<file path="src/rtl/calc_pkg.sv">
// calc_pkg: operator codes and FSM encoding shared by the
// sequential calculator and its divider step.
package calc_pkg;

    localparam logic [1:0] OP_ADD = 2'b00;
    localparam logic [1:0] OP_SUB = 2'b01;
    localparam logic [1:0] OP_MUL = 2'b10;
    localparam logic [1:0] OP_DIV = 2'b11;

    typedef enum logic [1:0] {
        ST_IDLE = 2'b00,
        ST_RUN  = 2'b01,
        ST_DONE = 2'b10
    } state_t;

endpackage

</file>
<file path="src/rtl/seq_divider_step.sv">
// seq_divider_step: one restoring-division iteration.
// Shifts the next dividend bit into the remainder and subtracts if it fits.
module seq_divider_step
    import calc_pkg::*;
#(
    parameter int WIDTH = 8
) (
    input  logic [WIDTH-1:0] i_rem,
    input  logic [WIDTH-1:0] i_quo,
    input  logic [WIDTH-1:0] i_div,
    output logic [WIDTH-1:0] o_rem,
    output logic [WIDTH-1:0] o_quo
);

    logic [WIDTH:0] w_shift;
    logic [WIDTH:0] w_diff;

    assign w_shift = {i_rem, i_quo[WIDTH-1]};
    assign w_diff  = w_shift - {1'b0, i_div};

    // keep the difference only when no borrow, set the quotient bit
    always_comb begin
        o_quo = {i_quo[WIDTH-2:0], 1'b0};
        o_rem = w_shift[WIDTH-1:0];
        if (!w_diff[WIDTH]) begin
            o_rem    = w_diff[WIDTH-1:0];
            o_quo[0] = 1'b1;
        end
    end

endmodule

</file>
<file path="src/rtl/seq_calculator.sv">
// seq_calculator: multi-cycle add/sub/mul/div with start/busy/done.
// Define SEQ_CALC_SIGNED_EN for two's-complement operands and results.
module seq_calculator
    import calc_pkg::*;
#(
    parameter  int WIDTH = 8,
    localparam int CNT_W = $clog2(WIDTH) + 1
) (
    input  logic             i_clk,
    input  logic             i_reset_n,
    input  logic             i_start,
    input  logic [WIDTH-1:0] i_a,
    input  logic [WIDTH-1:0] i_b,
    input  logic [1:0]       i_selOperator,
    output logic [WIDTH-1:0] o_result,
    output logic [WIDTH-1:0] o_result_hi,
    output logic             o_busy,
    output logic             o_done,
    output logic             o_overflow,
    output logic             o_div_by_zero
);

    state_t r_state;
    state_t w_state_nxt;

    logic [CNT_W-1:0] r_cnt;
    logic [1:0]       r_op;
    logic [WIDTH-1:0] r_a;
    logic [WIDTH-1:0] r_b;
    logic [WIDTH-1:0] r_hi;
    logic [WIDTH-1:0] r_lo;
    logic [WIDTH-1:0] r_result;
    logic [WIDTH-1:0] r_result_hi;
    logic             r_overflow;
    logic             r_div_by_zero;

    logic             w_accept;
    logic             w_last;
    logic             w_op_add;
    logic             w_op_sub;
    logic             w_op_mul;
    logic             w_op_div;
    logic             w_b_zero;
    logic             w_run_mul;
    logic [WIDTH:0]   w_sum;
    logic [WIDTH:0]   w_dif;
    logic             w_add_ovf;
    logic             w_sub_ovf;
    logic [WIDTH-1:0] w_opa;
    logic [WIDTH-1:0] w_opb;
    logic [WIDTH:0]   w_mul_sum;
    logic [WIDTH-1:0] w_mul_hi;
    logic [WIDTH-1:0] w_mul_lo;
    logic [WIDTH-1:0] w_div_rem;
    logic [WIDTH-1:0] w_div_quo;
    logic [WIDTH-1:0] w_step_hi;
    logic [WIDTH-1:0] w_step_lo;
    logic [WIDTH-1:0] w_fin_lo;
    logic [WIDTH-1:0] w_fin_hi;
    logic             w_fin_ovf;

    assign w_op_add  = (i_selOperator == OP_ADD);
    assign w_op_sub  = (i_selOperator == OP_SUB);
    assign w_op_mul  = (i_selOperator == OP_MUL);
    assign w_op_div  = (i_selOperator == OP_DIV);
    assign w_b_zero  = (i_b == '0);
    assign w_accept  = (r_state == ST_IDLE) && i_start;
    assign w_last    = (r_state == ST_RUN) && (r_cnt == CNT_W'(1));
    assign w_run_mul = (r_op == OP_MUL);

    assign w_sum = {1'b0, i_a} + {1'b0, i_b};
    assign w_dif = {1'b0, i_a} - {1'b0, i_b};

`ifdef SEQ_CALC_SIGNED_EN
    logic r_sa;
    logic r_sb;
    logic r_min_neg1;
    logic w_min_neg1;

    // carry into the MSB differs from carry out on signed overflow
    assign w_add_ovf = w_sum[WIDTH] ^ (i_a[WIDTH-1] ^ i_b[WIDTH-1] ^ w_sum[WIDTH-1]);
    assign w_sub_ovf = w_dif[WIDTH] ^ (i_a[WIDTH-1] ^ i_b[WIDTH-1] ^ w_dif[WIDTH-1]);
    assign w_opa = i_a[WIDTH-1] ? -i_a : i_a;
    assign w_opb = i_b[WIDTH-1] ? -i_b : i_b;
    assign w_min_neg1 = (i_a == {1'b1, {(WIDTH-1){1'b0}}}) && (i_b == '1);
`else
    assign w_add_ovf = w_sum[WIDTH];
    assign w_sub_ovf = w_dif[WIDTH];
    assign w_opa = i_a;
    assign w_opb = i_b;
`endif

    // shift-add multiply step: conditionally add multiplicand, shift right
    assign w_mul_sum = {1'b0, r_hi} + (r_lo[0] ? {1'b0, r_a} : '0);
    assign w_mul_hi  = w_mul_sum[WIDTH:1];
    assign w_mul_lo  = {w_mul_sum[0], r_lo[WIDTH-1:1]};

    seq_divider_step #(
        .WIDTH (WIDTH)
    ) u_div_step (
        .i_rem (r_hi),
        .i_quo (r_lo),
        .i_div (r_b),
        .o_rem (w_div_rem),
        .o_quo (w_div_quo)
    );

    assign w_step_hi = w_run_mul ? w_mul_hi : w_div_rem;
    assign w_step_lo = w_run_mul ? w_mul_lo : w_div_quo;

`ifdef SEQ_CALC_SIGNED_EN
    logic                 w_neg;
    logic [2*WIDTH-1:0]   w_prod;
    logic [2*WIDTH-1:0]   w_prod_fix;

    assign w_neg      = r_sa ^ r_sb;
    assign w_prod     = {w_step_hi, w_step_lo};
    assign w_prod_fix = w_neg ? -w_prod : w_prod;

    // sign fix-up of the magnitude result on the final step
    always_comb begin
        w_fin_lo  = w_prod_fix[WIDTH-1:0];
        w_fin_hi  = w_prod_fix[2*WIDTH-1:WIDTH];
        w_fin_ovf = (w_fin_hi != {WIDTH{w_fin_lo[WIDTH-1]}});
        if (!w_run_mul) begin
            w_fin_lo  = w_neg ? -w_step_lo : w_step_lo;
            w_fin_hi  = r_sa ? -w_step_hi : w_step_hi;
            w_fin_ovf = r_min_neg1;
        end
    end

    // operand sign capture for the fix-up
    always_ff @(posedge i_clk or negedge i_reset_n) begin
        if (!i_reset_n) begin
            r_sa       <= 1'b0;
            r_sb       <= 1'b0;
            r_min_neg1 <= 1'b0;
        end else if (w_accept) begin
            r_sa       <= i_a[WIDTH-1];
            r_sb       <= i_b[WIDTH-1];
            r_min_neg1 <= w_min_neg1;
        end
    end
`else
    // final-step results are the raw accumulators
    always_comb begin
        w_fin_lo  = w_step_lo;
        w_fin_hi  = w_step_hi;
        w_fin_ovf = w_run_mul && (w_step_hi != '0);
    end
`endif

    // state register
    always_ff @(posedge i_clk or negedge i_reset_n) begin
        if (!i_reset_n) begin
            r_state <= ST_IDLE;
        end else begin
            r_state <= w_state_nxt;
        end
    end

    // next-state: single-cycle ops skip RUN
    always_comb begin
        w_state_nxt = r_state;
        unique case (r_state)
            ST_IDLE: begin
                if (i_start) begin
                    if (w_op_mul || (w_op_div && !w_b_zero)) begin
                        w_state_nxt = ST_RUN;
                    end else begin
                        w_state_nxt = ST_DONE;
                    end
                end
            end
            ST_RUN: begin
                if (r_cnt == CNT_W'(1)) begin
                    w_state_nxt = ST_DONE;
                end
            end
            ST_DONE: begin
                w_state_nxt = ST_IDLE;
            end
            default: begin
                w_state_nxt = ST_IDLE;
            end
        endcase
    end

    // operand latch, iteration datapath and result registers
    always_ff @(posedge i_clk or negedge i_reset_n) begin
        if (!i_reset_n) begin
            r_cnt         <= '0;
            r_op          <= OP_ADD;
            r_a           <= '0;
            r_b           <= '0;
            r_hi          <= '0;
            r_lo          <= '0;
            r_result      <= '0;
            r_result_hi   <= '0;
            r_overflow    <= 1'b0;
            r_div_by_zero <= 1'b0;
        end else if (w_accept) begin
            r_op          <= i_selOperator;
            r_a           <= w_opa;
            r_b           <= w_opb;
            r_hi          <= '0;
            r_overflow    <= 1'b0;
            r_div_by_zero <= 1'b0;
            unique case (1'b1)
                w_op_add: begin
                    r_result    <= w_sum[WIDTH-1:0];
                    r_result_hi <= '0;
                    r_overflow  <= w_add_ovf;
                end
                w_op_sub: begin
                    r_result    <= w_dif[WIDTH-1:0];
                    r_result_hi <= '0;
                    r_overflow  <= w_sub_ovf;
                end
                w_op_mul: begin
                    r_lo  <= w_opb;
                    r_cnt <= CNT_W'(WIDTH);
                end
                w_op_div: begin
                    if (w_b_zero) begin
                        r_result      <= '0;
                        r_result_hi   <= '0;
                        r_div_by_zero <= 1'b1;
                    end else begin
                        r_lo  <= w_opa;
                        r_cnt <= CNT_W'(WIDTH);
                    end
                end
                default: begin
                    r_cnt <= r_cnt;
                end
            endcase
        end else if (r_state == ST_RUN) begin
            r_hi  <= w_step_hi;
            r_lo  <= w_step_lo;
            r_cnt <= r_cnt - CNT_W'(1);
            if (w_last) begin
                r_result    <= w_fin_lo;
                r_result_hi <= w_fin_hi;
                r_overflow  <= w_fin_ovf;
            end
        end
    end

    assign o_result      = r_result;
    assign o_result_hi   = r_result_hi;
    assign o_overflow    = r_overflow;
    assign o_div_by_zero = r_div_by_zero;
    assign o_busy        = (r_state != ST_IDLE);
    assign o_done        = (r_state == ST_DONE);

endmodule

</file>
<file path="config.mk">
export PLATFORM = ihp-sg13g2
export DESIGN_NAME = seq_calculator
export DESIGN_NICKNAME = d
export VERILOG_FILES = /design/src/rtl/calc_pkg.sv /design/src/rtl/seq_divider_step.sv /design/src/rtl/seq_calculator.sv
export SDC_FILE = /design/constraint.sdc
export NUM_CORES = 1
export LEC_CHECK = 0
export BUFFER_PORTS_ARGS = -buffer_cell sg13g2_buf_1
export CELL_PAD_IN_SITES_DETAIL_PLACEMENT = 0
export CELL_PAD_IN_SITES_GLOBAL_PLACEMENT = 1
export CORE_MARGIN = 25
export CORE_UTILIZATION = 48
export DETAILED_ROUTE_END_ITERATION = 8
export PLACE_DENSITY = 0.93
export SKIP_LAST_GASP = 1
export SLEW_MARGIN = 0
export SYNTH_ARGS = -nofsm -noshare
export SYNTH_HDL_FRONTEND = slang
export SYNTH_HIERARCHICAL = 1
export SYNTH_SLANG_ARGS = --single-unit
export TNS_END_PERCENT = 1
</file>
<file path="constraint.sdc">
create_clock -name i_clk -period 2.7 [get_ports i_clk]
set_clock_uncertainty 0.1 [all_clocks]
set_input_delay 0.135 -clock i_clk [delete_from_list [all_inputs] [get_ports i_clk]]
set_output_delay 0.135 -clock i_clk [all_outputs]
set_load 0.01 [all_outputs]
</file>
==> results.cfg, run 1 <==
[run_status]
status = finished, violations left
violations = max-fanout violations

[worst_setup_path]
crit_path_end_kind = flip-flop
worst_ep_arrival_time_ns = 2.28
crit_path_max_incr_delay_ns = 0.31
cp_cell_sequence = nand2b_1, a21oi_2, a221oi_1, o21ai_1, a21oi_1, xor2_1, and2_1, nor4_1, nand4_1, nor2_1, a221oi_1
cp.required_ns = 2.80
crit_fanout = 8
cpMostUsedCell = a221oi_1
critPathBufInv = 0
path_class = flip-flop to flip-flop
slowest_stage = a221oi_1
critPathTopFamily = compound AO/OA/AOI/OAI gates
start_kind = flip-flop

[sta]
setup_violations = 0
hold_violations = 0
tightest_slew_ns = 0.575
timing.final.max_slew_violations = 0
worst_slack_ns = 0.515
slew_headroom_pct = 77.1
rsz0062_at_grt = no
period_share_pct = 80.9
finalCriticalPeriod_ns = 2.18
max_freq_mhz = 458
drv_fanout = 1
tns_ns = 0

[grt]
grt_use_metal3_pct = 11.5
grt.busiest_layer = Metal2
grtUsagemetal4_pct = 0.133
antenna_found_initial = 0
grt_use_metal2_pct = 19.2
grt_pass1_vias = 4489
grt_max_degree = 17
overflow = 0
grt_use_total_pct = 7.48
grt_pass1_wl_microns = 29100

[floorplanning]
tap_cells = 0
ios = 41
die-area_sq_um = 33700
start_util_pct = 50.0
rows = 34
coreArea_sq_um = 17100
die_width_microns = 183
chipHeight_microns = 183

[route]
via_count = 4707
drt-metal2-wl_microns = 9480
drt_iter0_markers = 380
via_per_inst = 6.77
ant_nets = 0
totalWireLength_microns = 18400
metal4WireLength_microns = 850
wl_metal3_microns = 8080
drc = 0
first_pass_iters = 4
wire_per_inst_microns = 26.5

[finish]
antenna_cells = 0
syn_to_final_growth_pct = 6.98
final_common_cell = buf_1
final_cells = 695
drive_above_1_share_pct = 4.46
nets = 712
final_cell_mix = buf_1 (87), nand2_1 (68), o21ai_1 (67)

[clocking]
clockBufferDepth = 2
cts_setup_buffers = 0
htreeDepth = 4
cts_root_buf = buf_4
clk_transition_reported_paths_ns = 0.03
clock_latency_ns = 0.33
cts_num_sinks = 58
cts_tree = done
cts-buffers-inserted = 17

[placed_design]
numPortBuffers = 40
pre_cts_ws_ns = 0.560
gp_congestion = 0.525
dp_hpwl_microns = 14700
place_inst = 665

[synth]
syn_nets = 658
ys_warn_count = 4
synth_area_sq_um = 8550
synth_cells = 637
synth_cell_types = 38
yosys_register_bits = 58
yosysSeqAreaShare_pct = 33.2
avgSynthCellArea_sq_um = 13.4

[power_and_ir_drop]
p_leak_nw = 538
irDropWorstVdd_mv = 8.50
power_density_nw_per_um2 = 502

[min_path]
hold_path_class = input pin to flip-flop

[flow_run]
cap_violations = 0
routing by layer:
layer	up-vias	part of all wire [%]
Metal5	-	0
Metal4	0	4.6
Metal3	177	44
Metal2	2160	51
Metal1	2370	-
metrics by stage:
step                      utilization (%)  power (mW)  hold WS (ns)  instance area, sq um
after global placement               50.4        3.79         0.170                  8610
final                                53.5        4.59        0.0230                  9150
after floorplan                         -        3.41         0.132                  8550
after detailed placement             50.4        3.85         0.176                  8610
after global routing                 53.5        4.90        0.0120                  9150
after CTS                            53.5        4.58        0.0103                  9150
power breakdown:
part           switching [mW]  internal, mW  total (mW)
Combinational            1.14         0.815        1.96
Sequential              0.239          1.69        1.93
Clock                   0.260         0.452       0.713
Total                    1.64          2.95        4.59
tightest hold or removal path, stage by stage:
cell and delay [ns]:
buf_1 0.07, nand3_1 0.14, nand2_1 0.07
logic make-up (layout without fill, tap and decap cells):
| logic type | after synthesis | after routing | synth area share (%) |
|---|---|---|---|
| AO/OA/AOI/OAI | 165 | 165 | 19.9 |
| XOR/XNOR | 33 | 33 | 5.60 |
| buffers and inverters | 93 | 151 | 9.02 |
| flip-flops | 58 | 58 | 33.2 |
| multiplexers | 22 | 22 | 4.69 |
| AND/OR/NAND/NOR | 266 | 266 | 27.5 |
final cells by class:
type	count	area (sq um)
clock buffers	17	392
fillers	1010	7940
repair buffers	97	773
clock inverters	6	32.7
flip-flops and latches	58	2840
inverters	31	171
multi-input cells	486	4940
synthesized netlist by cell type:
master | count | share of area, %
a21o_1 | 10 | 1.5
a21o_2 | 1 | 0.17
a21oi_1 | 51 | 5.4
a21oi_2 | 1 | 0.17
a221oi_1 | 27 | 4.6
a22oi_1 | 8 | 1.0
and2_1 | 18 | 1.9
and2_2 | 1 | 0.13
and3_1 | 6 | 0.89
and3_2 | 1 | 0.15
and4_1 | 2 | 0.34
buf_1 | 48 | 4.1
buf_16 | 1 | 0.53
buf_2 | 5 | 0.53
buf_4 | 3 | 0.51
buf_8 | 5 | 1.4
dfrbpq_1 | 58 | 33
inv_1 | 30 | 1.9
inv_2 | 1 | 0.085
mux2_1 | 21 | 4.5
mux2_2 | 1 | 0.23
nand2_1 | 68 | 5.8
nand2b_1 | 29 | 3.1
nand2b_2 | 3 | 0.51
nand3_1 | 23 | 2.4
nand3b_1 | 3 | 0.45
nand4_1 | 12 | 1.5
nor2_1 | 41 | 3.5
nor2b_1 | 10 | 1.1
nor2b_2 | 2 | 0.30
nor3_1 | 25 | 2.7
nor4_1 | 10 | 1.3
o21ai_1 | 67 | 7.1
or2_1 | 6 | 0.64
or3_1 | 5 | 0.74
or4_1 | 1 | 0.17
xnor2_1 | 17 | 2.9
xor2_1 | 16 | 2.7
path summary, 6_finish.rpt:
path | startpoint | endpoint | slack (ns) | cells past startpoint
max in group asynchronous | i_reset_n | r_lo[1] | 1.52 | 5
hold / removal | i_selOperator[1] | r_state[0] | 0.02 | 3
min in group asynchronous | i_reset_n | r_hi[2] | 0.34 | 2
setup reg to reg | r_hi[0] | o_overflow | 0.52 | 11
setup / recovery | r_hi[0] | o_overflow | 0.52 | 11
hold reg to reg | o_result_hi[0] | o_result_hi[0] | 0.18 | 2
state kept, by name (all words and copies together) (netlist names):
name / flops
o_result: 8
o_result_hi: 8
r_a: 8
r_b: 8
r_hi: 8
r_lo: 8
r_cnt: 4
r_op: 2
r_state: 2
o_div_by_zero: 1
o_overflow: 1
timing repair:
item	4_1_cts	5_1_grt
endpoints found under the hold margin	9	0
gates resized for setup	0	0
hold buffers	7	0
Note: power is estimated with default switching activity, not from simulation.
==> inputs of run 2 (changes only) <==
CORE_UTILIZATION = 43   (was 48)
PLACE_DENSITY = 0.88   (was 0.93)
clock period = 2 ns   (was 2.7 ns; I/O delays follow)
==> run 2 against run 1 <==
The run still ends with max-fanout violations unresolved. Critical path depth stayed put. Clock-buffer cell count stayed put. Register-to-register slack worse by 0.43 ns. Critical path type is now input pin to flip-flop.
==> results.cfg, run 2 (same netlist as run 1, synthesis figures left out) <==
[finish]
nFillCells = 1110
multi_input_area_sq_um = 4940
register_area_sq_um = 2840
final_cell_mix = buf_1 (109), nand2_1 (68), o21ai_1 (67)
antenna_cells = 0
syn_to_final_growth_pct = 12.1
final_cells = 711
final_common_cell = buf_1
final_core_util_pct = 50.2
nets = 728
drive_above_1_share_pct = 4.08

[sta]
hold_violations = 0
max_freq_mhz = 522
tightest_slew_ns = 0.328
period_share_pct = 95.7
slew_headroom_pct = 86.9
finalCriticalPeriod_ns = 1.91
drv_fanout = 1
setup_violations = 0
timing.final.max_slew_violations = 0
worst_hold_slack_ns = 0.00753
rsz0062_at_grt = yes

[floorplanning]
ios = 41
tap_cells = 0
rows = 36
start_util_pct = 44.8
die-area_sq_um = 36500
coreArea_sq_um = 19100
die_width_microns = 191
chipHeight_microns = 191

[route]
via_per_inst = 6.74
drc = 0
totalWireLength_microns = 19100
drt_iter0_markers = 380
wire_per_inst_microns = 26.9
metal4WireLength_microns = 918
ant_nets = 0
drt-metal2-wl_microns = 9940
wl_metal3_microns = 8280
first_pass_iters = 5
via_count = 4793

[clocking]
cts-buffers-inserted = 17
htreeDepth = 4
cts_num_sinks = 58
clk_transition_reported_paths_ns = 0.03
cts_tree = done
cts_root_buf = buf_8
clock_latency_ns = 0.30
clockBufferDepth = 2

[worst_setup_path]
worst_ep_arrival_time_ns = 1.96
timing.rr.start = r_hi[2]
crit_path_max_incr_delay_ns = 0.35
start_kind = input pin
r2r-end = r_hi[4]
r2r_slack_ns = 0.09
critPathBufInv = 3
startpoint = i_b[1]
crit_path_end_kind = flip-flop
slowest_stage = dlygate4sd3_1
endpoint = o_overflow
crit_cells = 11
crit_fanout = 6
critPathTopFamily = simple AND/OR/NAND/NOR gates
cp_cell_sequence = dlygate4sd3_1, buf_1, buf_1, nor2b_1, a21oi_1, a221oi_1, nor4_1, nor3_1, and3_1, nor4_1, a221oi_1
path_class = input pin to flip-flop
cp.required_ns = 2.05
rr_worst_depth = 10

[grt]
grt_pass1_vias = 4614
overflow = 0
grt_use_total_pct = 7.18
grt_max_degree = 17
antenna_found_initial = 0
grt_pass1_wl_microns = 30300

[power_and_ir_drop]
irDropWorstVdd_mv = 10.8
finalPower_mw = 6.96
power_density_nw_per_um2 = 726
p_leak_nw = 650

[placed_design]
numPortBuffers = 40
dp_hpwl_microns = 15300
place_inst = 682
gp_congestion = 0.505

[run_status]
status = finished, violations left
violations = max-fanout violations

[flow_run]
cap_violations = 0

[min_path]
hold_path_class = input pin to flip-flop
run 2: worst reg2reg max path, delay by kind of cell (launching register included):
| kind | cells | stage delay, ns |
|---|---|---|
| flops | 1 | 0.19 |
| buf+inv | 2 | 0.30 |
| compound gates | 4 | 0.66 |
| xor+xnor | 1 | 0.13 |
| simple gates | 3 | 0.38 |
run 2: metrics by stage:
step                      setup TNS [ns]  cell area (sq um)  worst slack [ns]
after floorplan                        0               8550             0.141
after global placement                 0               8730             0.147
after detailed placement               0               8730             0.103
after CTS                              0               9560            0.0480
after global routing             -0.0661               9580           -0.0404
final                                  0               9580            0.0859
run 2: how the worst min path moves through the flow:
stage	slack, ns	to	depth (start not counted)	from
global placement	0.17	o_result_hi[0]	2	o_result_hi[0]
detailed placement	0.17	r_a[5]	2	r_a[5]
floorplan	0.1	o_div_by_zero	0	i_reset_n
global route	0.02	r_b[2]	3	i_b[2]
CTS	0.002	r_b[2]	3	i_b[2]
finish	0.008	r_a[7]	3	i_a[7]
run 2: area by class of cell:
class / instances / area share [%]
Multi-Input combinational cell: 486 / 51.5
Sequential cell: 58 / 29.7
Timing Repair Buffer: 113 / 8.86
Clock buffer: 17 / 7.82
Inverter: 31 / 1.78
Clock inverter: 6 / 0.341
run 2: report_power, final:
group	switching, mW	internal, mW
registers	0.289	2.28
logic	1.60	1.13
clock network	0.457	1.20
total	2.34	4.62
run 2: what timing repair did:
action                                  in CTS  in global routing
hold endpoints to repair                     5                  0
setup buffers                                0                  3
hold buffers                                 3                  0
resized for setup                            0                  0
endpoints found under the setup margin       0                  5
run 2: per-layer routing:
metal | share of wire, % | vias up | GRT usage (%)
Metal2 | 52 | 2197 | 18.8
Metal3 | 43 | 192 | 10.7
Metal5 | 0.068 | - | 0
Metal1 | - | 2400 | -
Metal4 | 4.8 | 4 | 0.122
==> inputs of run 3 (changes only) <==
CORE_UTILIZATION = 40   (was 43)
HOLD_SLACK_MARGIN = 0.1   (was default)
PLACE_DENSITY = 0.83   (was 0.88)
==> run 3 against run 2 <==
The run still ends with max-fanout violations unresolved. Worst setup slack improved by 0.045 ns. Maximum frequency rose by 2.4%. Critical path depth did not move. Global-route usage fell by 0.42 points. Total power rose by 0.30%. Largest cell class unchanged.
==> results.cfg, run 3 (same netlist as run 1, synthesis figures left out) <==
[worst_setup_path]
critPathBufInv = 0
cp.required_ns = 2.06
critPathTopFamily = simple AND/OR/NAND/NOR gates
worst_ep_arrival_time_ns = 1.93
slowest_stage = dfrbpq_1
path_class = flip-flop to flip-flop
cp_cell_sequence = nor2b_2, nor3_1, or3_1, a22oi_1, a21oi_1, xor2_1, and2_1, nor4_2, nand4_1, nor2_1, a221oi_1
crit_path_end_kind = flip-flop
start_kind = flip-flop
crit_path_max_incr_delay_ns = 0.28
crit_fanout = 8

[sta]
finalCriticalPeriod_ns = 1.87
slew_headroom_pct = 88.6
worst_slack_ns = 0.131
tightest_slew_ns = 0.285
hold_violations = 0
setup_violations = 0
timing.final.max_slew_violations = 0
max_freq_mhz = 535
rsz0062_at_grt = yes
tns_ns = 0
worst_hold_slack_ns = 0.130
drv_fanout = 1
period_share_pct = 93.5

[power_and_ir_drop]
switching_share_pct = 33.3
power_switching_mw = 2.33
seqPwrFrac_pct = 37.0
p_clk_share_pct = 23.8
p_leak_nw = 743
power_density_nw_per_um2 = 710
comb_power_share_pct = 39.2
irDropWorstVdd_mv = 12.2
finalPower_mw = 6.98
p_int_mw = 4.65

[route]
via_per_inst = 6.65
drt_iter0_markers = 256
first_pass_iters = 5
ant_nets = 0
drc = 0
wire_per_inst_microns = 26.5
totalWireLength_microns = 19100
via_count = 4810

[flow_run]
cap_violations = 0

[floorplanning]
coreArea_sq_um = 20900
tap_cells = 0
die_width_microns = 196
rows = 38
die-area_sq_um = 38500
ios = 41
chipHeight_microns = 196
start_util_pct = 40.9

[run_status]
status = finished, violations left
violations = max-fanout violations

[min_path]
hold_path_class = input pin to flip-flop

[finish]
final_core_util_pct = 47.0
final_common_cell = buf_1
drive_above_1_share_pct = 5.67
final_cell_mix = buf_1 (103), nand2_1 (68), o21ai_1 (67)
nets = 740
syn_to_final_growth_pct = 15.0
final_cells = 723
design_area_sq_um = 9830
nFillCells = 1285
antenna_cells = 0

[grt]
grt_pass1_vias = 4731
grt_use_total_pct = 6.75
antenna_found_initial = 0
overflow = 0
grt_max_degree = 17
grt_pass1_wl_microns = 30800

[clocking]
clk_transition_reported_paths_ns = 0.03
clockBufferDepth = 2
cts_tree = done
cts_root_buf = buf_8
clock_latency_ns = 0.29
cts_num_sinks = 58
cts-buffers-inserted = 17
htreeDepth = 4

[placed_design]
pre_cts_ws_ns = 0.0725
place_area_sq_um = 8750
place_inst = 683
gp_congestion = 0.501
dp_hpwl_microns = 15400
numPortBuffers = 40
run 3: final cells by class:
cell class	instances	area (sq um)	area share, %
clock inverters	6	32.7	0.332
flip-flops and latches	58	2840	28.9
clock buffers	17	749	7.62
repair buffers	125	1060	10.8
multi-input cells	486	4970	50.6
inverters	31	171	1.74
run 3: path summary, 6_finish.rpt:
kind                       slack, ns        endpoint             start  cells after the start
max                             0.13      o_overflow           r_hi[6]                     11
min                             0.13   o_div_by_zero  i_selOperator[0]                      4
max reg2reg                     0.13      o_overflow           r_hi[6]                     11
min reg2reg                     0.18  o_result_hi[2]    o_result_hi[2]                      2
max in group asynchronous       0.94         r_hi[1]         i_reset_n                      4
min in group asynchronous       0.30         r_hi[7]         i_reset_n                      2
run 3: power groups by stage:
| stage | Clock (mW) | Sequential, mW | Combinational (mW) |
|---|---|---|---|
| 6_report | 1.66 | 2.58 | 2.74 |
| 5_1_grt | 1.73 | 2.64 | 3.04 |
| 4_1_cts | 1.68 | 2.58 | 2.70 |
| 3_5_place_dp | 0 | 2.60 | 2.67 |
| 3_3_place_gp | 0 | 2.58 | 2.64 |
| 2_1_floorplan | 0 | 2.50 | 2.11 |
run 3: what timing repair did:
action	4_1_cts	5_1_grt
endpoints found under the setup margin	0	9
gates resized for setup	0	8
endpoints found under the hold margin	14	0
hold buffers	14	0
setup buffers	0	3
run 3: metal layers:
| metal | share of wire [%] | up-vias | track usage (%) | wire length, microns |
|---|---|---|---|---|
| Metal2 | 51 | 2199 | 17.1 | 9720 |
| Metal1 | - | 2427 | - | - |
| Metal4 | 5.4 | 2 | 0.308 | 1040 |
| Metal5 | 0.042 | - | 0 | 8 |
| Metal3 | 44 | 182 | 10.4 | 8370 |
run 3: worst min-delay path, delay by kind of cell:
kind	cells	cell delay, ns
and+or+nand+nor	1	0.10
AOI/OAI and AO/OA	1	0.06
buffers and inverters	2	0.22
